===== config.mk =====
export PLATFORM = ihp-sg13g2
export DESIGN_NAME = param_stream_ctrl
export DESIGN_NICKNAME = d
export VERILOG_FILES = /design/src/rtl/param_stream_pkg.sv /design/src/rtl/param_stream_fifo.sv /design/src/rtl/param_stream_ctrl.sv
export SDC_FILE = /design/constraint.sdc
export NUM_CORES = 1
export LEC_CHECK = 0
export ABC_AREA = 1
export BUFFER_PORTS_ARGS = -buffer_cell sg13g2_buf_2
export CORE_MARGIN = 30
export CORE_UTILIZATION = 45
export CTS_CLUSTER_DIAMETER = 80
export DETAILED_ROUTE_END_ITERATION = 16
export PLACE_DENSITY = 0.65
export SLEW_MARGIN = 30
export SYNTH_ARGS = -nofsm -noshare
export SYNTH_HDL_FRONTEND = slang
export SYNTH_SLANG_ARGS = --single-unit

===== constraint.sdc =====
create_clock -name clk -period 2.25 [get_ports clk]
set_input_delay 0.1125 -clock clk [delete_from_list [all_inputs] [get_ports clk]]
set_output_delay 0.1125 -clock clk [all_outputs]
set_load 0.01 [all_outputs]

===== src/rtl/param_stream_pkg.sv =====
// Shared types and width helpers for the parameter-ROM streaming controller.
package param_stream_pkg;

    typedef enum logic [1:0] {
        IDLE  = 2'd0,
        RUN   = 2'd1,
        DRAIN = 2'd2
    } state_t;

    // Bits needed to hold any count in 0..max_val.
    function automatic int cnt_width(input int max_val);
        return (max_val < 1) ? 1 : $clog2(max_val + 1);
    endfunction

endpackage


===== src/rtl/param_stream_fifo.sv =====
// Synchronous FIFO with flush; dout is the head entry, valid while not empty.
// Push on a full FIFO is accepted when a pop happens in the same cycle.
module param_stream_fifo
    import param_stream_pkg::*;
#(
    parameter int DEPTH = 3,
    parameter int WIDTH = 16,
    localparam int CW = cnt_width(DEPTH)
) (
    input  logic             clk,
    input  logic             rst,
    input  logic             push,
    input  logic             pop,
    input  logic             flush,
    input  logic [WIDTH-1:0] din,
    output logic [WIDTH-1:0] dout,
    output logic [CW-1:0]    count,
    output logic             full,
    output logic             empty
);

    localparam int PW = (DEPTH > 1) ? $clog2(DEPTH) : 1;

    logic [WIDTH-1:0] mem [DEPTH];
    logic [PW-1:0]    wr_ptr;
    logic [PW-1:0]    rd_ptr;
    logic             do_push;
    logic             do_pop;

    assign full    = (count == CW'(DEPTH));
    assign empty   = (count == '0);
    assign do_pop  = pop && !empty;
    assign do_push = push && (!full || do_pop);
    assign dout    = mem[rd_ptr];

    function automatic logic [PW-1:0] ptr_inc(input logic [PW-1:0] p);
        return (p == PW'(DEPTH - 1)) ? '0 : p + PW'(1);
    endfunction

    always_ff @(posedge clk) begin
        if (rst || flush) begin
            wr_ptr <= '0;
            rd_ptr <= '0;
            count  <= '0;
        end else begin
            if (do_push) wr_ptr <= ptr_inc(wr_ptr);
            if (do_pop)  rd_ptr <= ptr_inc(rd_ptr);
            count <= count + CW'(do_push) - CW'(do_pop);
        end
    end

    always_ff @(posedge clk) begin
        if (do_push) mem[wr_ptr] <= din;
    end

endmodule


===== src/rtl/param_stream_ctrl.sv =====
// Streams a parameter tensor from a fixed-latency ROM through a small FIFO with a valid/ready output.
// First beat ROM_LATENCY+1 cycles after start; reads are throttled so no beat is lost. Optional PARAM_STREAM_PERF_EN.
module param_stream_ctrl
    import param_stream_pkg::*;
#(
    parameter int PRECISION   = 16,
    parameter int PARALLELISM = 1,
    parameter int OUT_DEPTH   = 32,
    parameter int ROM_LATENCY = 2,
    parameter int FIFO_DEPTH  = ROM_LATENCY + 1,
    parameter int ADDR_WIDTH  = $clog2(OUT_DEPTH + 1),
    parameter int PASS_WIDTH  = 16
) (
    input  logic                             clk,
    input  logic                             rst,
    input  logic                             start,
    input  logic [PASS_WIDTH-1:0]            passes,
    input  logic                             abort,
    output logic                             busy,
    output logic                             done,
    output logic [ADDR_WIDTH-1:0]            rom_addr,
    output logic                             rom_ce,
    input  logic [PRECISION*PARALLELISM-1:0] rom_q,
    output logic [PRECISION-1:0]             data_out [PARALLELISM],
    output logic                             data_out_valid,
    input  logic                             data_out_ready
`ifdef PARAM_STREAM_PERF_EN
    ,
    output logic [31:0]                      stall_cycles,
    output logic [31:0]                      beats_out
`endif
);

    localparam int W   = PRECISION * PARALLELISM;
    localparam int FCW = cnt_width(FIFO_DEPTH);
    localparam int IW  = cnt_width(ROM_LATENCY);
    localparam int SW  = cnt_width(FIFO_DEPTH + ROM_LATENCY + 1);

    state_t                 state;
    state_t                 state_nx;
    logic [PASS_WIDTH-1:0]  passes_q;
    logic [PASS_WIDTH-1:0]  pass_cnt;
    logic [ROM_LATENCY-1:0] vpipe;
    logic [IW-1:0]          inflight;
    logic [FCW-1:0]         fifo_count;
    logic                   fifo_full;
    logic                   fifo_empty;
    logic [W-1:0]           fifo_dout;
    logic                   issue;
    logic                   room;
    logic                   pop;
    logic                   push;
    logic                   flush;
    logic                   last_addr;
    logic                   last_pass;

    assign busy           = (state != IDLE);
    assign rom_ce         = busy;
    assign data_out_valid = !fifo_empty;
    assign pop            = data_out_valid && data_out_ready;
    assign push           = vpipe[ROM_LATENCY-1];
    assign flush          = abort && busy;
    assign last_addr      = (rom_addr == ADDR_WIDTH'(OUT_DEPTH - 1));
    assign last_pass      = (passes_q != '0) && (pass_cnt + PASS_WIDTH'(1) == passes_q);

    always_comb begin
        inflight = '0;
        for (int i = 0; i < ROM_LATENCY; i++) begin
            inflight = inflight + IW'(vpipe[i]);
        end
    end

    // Buffered plus in-flight beats must fit the FIFO; a pop this cycle frees one slot.
    assign room = (SW'(fifo_count) + SW'(inflight)) < (SW'(FIFO_DEPTH) + SW'(pop));

    always_ff @(posedge clk) begin
        if (rst) state <= IDLE;
        else     state <= state_nx;
    end

    always_comb begin
        state_nx = state;
        issue    = 1'b0;
        done     = 1'b0;
        case (state)
            IDLE: begin
                if (start) state_nx = RUN;
            end
            RUN: begin
                if (abort) begin
                    state_nx = DRAIN;
                end else begin
                    issue = room;
                    if (room && last_addr && last_pass) state_nx = DRAIN;
                end
            end
            DRAIN: begin
                if (!abort && inflight == '0 && fifo_empty) begin
                    state_nx = IDLE;
                    done     = 1'b1;
                end
            end
            default: state_nx = IDLE;
        endcase
    end

    always_ff @(posedge clk) begin
        if (rst) begin
            rom_addr <= '0;
            pass_cnt <= '0;
            passes_q <= '0;
            vpipe    <= '0;
        end else begin
            if (state == IDLE && start) begin
                rom_addr <= '0;
                pass_cnt <= '0;
                passes_q <= passes;
            end else if (issue) begin
                if (last_addr) begin
                    rom_addr <= '0;
                    pass_cnt <= pass_cnt + PASS_WIDTH'(1);
                end else begin
                    rom_addr <= rom_addr + ADDR_WIDTH'(1);
                end
            end
            vpipe <= flush ? '0 : ((vpipe << 1) | ROM_LATENCY'(issue));
        end
    end

    param_stream_fifo #(
        .DEPTH (FIFO_DEPTH),
        .WIDTH (W)
    ) u_fifo (
        .clk   (clk),
        .rst   (rst),
        .push  (push),
        .pop   (pop),
        .flush (flush),
        .din   (rom_q),
        .dout  (fifo_dout),
        .count (fifo_count),
        .full  (fifo_full),
        .empty (fifo_empty)
    );

    always_comb begin
        for (int j = 0; j < PARALLELISM; j++) begin
            data_out[j] = fifo_dout[PRECISION*j +: PRECISION];
        end
    end

`ifdef PARAM_STREAM_PERF_EN
    always_ff @(posedge clk) begin
        if (rst || (state == IDLE && start)) begin
            stall_cycles <= '0;
            beats_out    <= '0;
        end else begin
            if (data_out_valid && !data_out_ready && stall_cycles != '1)
                stall_cycles <= stall_cycles + 32'd1;
            if (pop && beats_out != '1)
                beats_out <= beats_out + 32'd1;
        end
    end
`endif

endmodule


==> reports/metrics.csv <==
metric,value,unit
Filler Cell Count,1043,
sequential power share,0.561,
CTS tree,built,
Avg Inst Size Synth,15.14,sq um
total power,4.649,mW
CTS H-tree lvls,4,
routability cong.,0.5326,
total grt overflow,0,
period utilization,0.8673,
Worst-Skew Late Latency,0.30,ns
Internal,3.826,mW
top-area cell type share of the netlist area,0.5485,
Final Critical Period,1.951,ns
Post-route DRC,0,
"count leader, synth",nand2_1,
Yosys warning count,1,
Final Skew,0.008123,ns
static leakage,552.9,nW
RSZ-0062 raised after global routing,no,
Sink Count,98,
Syn Inst Count,578,
initial DRC count,178,
DR vias,4122,
initial antenna violation count,0,
I/O Buffers,62,
WL Metal2,8.522,mm
# Max-Cap Violations,0,
"Cell Area, Synth",8753,sq um
Switching Fraction,0.1769,
Die ar.,39790,sq um
worst IR drop on VDD,5.022,mV
WL per Instance,20.82,um
CP Max Fanout,5,
post-synthesis sequential area ratio,0.5485,
max-fanout violation count,1,
maximum clock path buffer count,2,
clock root buffer master,buf_8,
number of global-route vias before repair,4276,
post-layout net count,804,
Post-synth top flop,dfrbpq_1,
DR WL Metal4,388,um
synth cell count leaders,"nand2_1 (104), dfrbpq_1 (98), inv_1 (83), o21ai_1 (82), a21oi_1 (60)",
first-pass GRT wire length,26.29,mm
share of cells above drive strength 1,0.1207,
Setup Viol. Count Final,0,
DIE HEIGHT,199.5,um
Tot GR Track Use,0.05678,
failing checks,max-fanout violations,
CTS clock-pin slew for the worst setup and hold paths,0.03,ns
routed wire length,16.22,mm
endpoints failing hold,0,
biggest area consumer among synthesized cells,dfrbpq_1,
CTS Buf Count,17,
fmax,0.5124,GHz
first drt pass iteration count,4,
Via density,5.291,
placed cell count,747,
CORE AREA,18940,sq um
WP data arrival,2.12,ns
Net Switching,0.8225,mW
area delta synth->final,25.19,%
startpoint types,register,
critical path type,reg -> reg,
ranking of synthesized cells by area,"dfrbpq_1 (55%), nand2_1 (8.6%), o21ai_1 (8.5%), a21oi_1 (6.2%), inv_1 (5.2%)",
Diodes inserted,0,
Max-slew headroom,0.8572,
row cnt,36,
TAP cells,0,
combinational power share,0.092,
status,"complete, but fails checks",
hpwl dp,13.03,mm
largest net degree at the start of global routing,17,
DRT antenna net count,0,
Worst-Margin Slew,0.3580,ns
Metal3 WL post-DR,7.306,mm
"Distinct cells, synth",24,
power share of the clock group,0.347,
Slew Limit Fails,0,
Setup TNS,0,ns
Worst setup EP type,register,
io pins,63,
power per cell area,424.3,nW/um^2
Die X,199.5,um
worst hold margin,0.01981,ns
Initial Utilization,0.4621,
"flops & latches, synth",98,
"Data required, critical path",2.42,ns
HP Class,in -> reg,
filler-free cell count of the finished design,779,
-- what timing repair did --
action | CTS | global route
resized for setup | 0 | 3
setup buffers | 0 | 0
setup endpoints to repair | 0 | 13
hold buffers | 1 | 0
endpoints found under the hold margin | 1 | 0
-- power groups by stage --
stage / combinational, mW / sequential [mW] / clock (mW)
CTS: 0.441 / 2.61 / 1.64
detailed placement: 0.435 / 2.63 / 0
global placement: 0.426 / 2.63 / 0
floorplan: 0.258 / 2.62 / 0
finish: 0.430 / 2.61 / 1.61
global route: 0.494 / 2.62 / 1.71
-- worst max-delay path: stages (launching register included) --
cell and delay [ns]:
dfrbpq_1 0.25, nand2_2 0.10, nor3_2 0.16, nand4_1 0.18
nor3_2 0.16, nand3_1 0.20, nor2_2 0.12, nand3_1 0.17
nand3_1 0.09, nand3_1 0.09, nor2_1 0.06, nand3_1 0.09
nand2_2 0.06, nand2_2 0.06, a21oi_2 0.06
-- layer usage --
metal / global-route usage / part of all wire / vias to the layer above
Metal3: 0.09306 / 0.45 / 71
Metal2: 0.1375 / 0.53 / 1795
Metal4: 0.001338 / 0.024 / 0
Metal1: - / - / 2256
Metal5: 0 / 0 / -
-- worst paths after layout --
| path | startpoint | to | slack [ns] | depth (start not counted) |
|---|---|---|---|---|
| hold reg to reg | u_fifo.mem[0][12] | u_fifo.mem[0][12] | 0.29 | 2 |
| hold / removal | passes[2] | passes_q[2] | 0.02 | 3 |
| setup / recovery | pass_cnt[0] | state[1] | 0.30 | 14 |
| setup reg to reg | pass_cnt[0] | state[1] | 0.30 | 14 |
-- metrics by stage --
stage | utilization | instance area (sq um) | worst slack (ns)
after floorplan | - | 9457 | 0.5144
after global placement | 0.5335 | 10110 | 0.2848
after detailed placement | 0.5335 | 10110 | 0.1701
after CTS | 0.5780 | 10950 | 0.1499
after global routing | 0.5784 | 10960 | 0.05730
final | 0.5784 | 10960 | 0.2986
-- cell usage in the layout (no fill, tap or decap), types with 7 or more instances in the layout --
cell,synthesis,layout
a21oi_1,60,60
a22oi_1,16,16
o21ai_1,82,82
buf_2,1,62
inv_1,83,96
nor3_1,11,11
buf_1,26,36
nand2b_1,7,7
tiehi,1,98
nand2_1,104,104
nand3_1,22,22
xnor2_1,16,16
buf_16,0,16
nor2_1,27,26
dfrbpq_1,98,98
-- area by class of cell --
class                      instances  area [sq um]  area share
clock inverter                    14         76.20    0.006955
sequential                        98          4801      0.4382
tie                               98         711.2     0.06491
multi-input combinational        368          3284      0.2997
clock buffer                      17         749.3     0.06839
inverter                          84         471.7     0.04305
timing repair buffer             100         863.7     0.07882
-- logic make-up (layout without fill, tap and decap cells) --
family	count (synthesis)	count (layout)	share of synthesized area
XOR/XNOR	17	17	0.02819
buffers and inverters	111	215	0.07629
AO/OA/AOI/OAI	159	159	0.1687
AND/OR/NAND/NOR	192	192	0.1775
flip-flops	98	98	0.5485
other	1	98	0.0008292
-- state kept, by name (all words and copies together), names as in the netlist, named ones only --
register and count:
u_fifo.count 2, u_fifo.rd_ptr 2, state 2, vpipe 2
u_fifo.wr_ptr 2, pass_cnt 16, rom_addr 6, u_fifo.mem 48
passes_q 16
(Power assumes the default switching activity.)
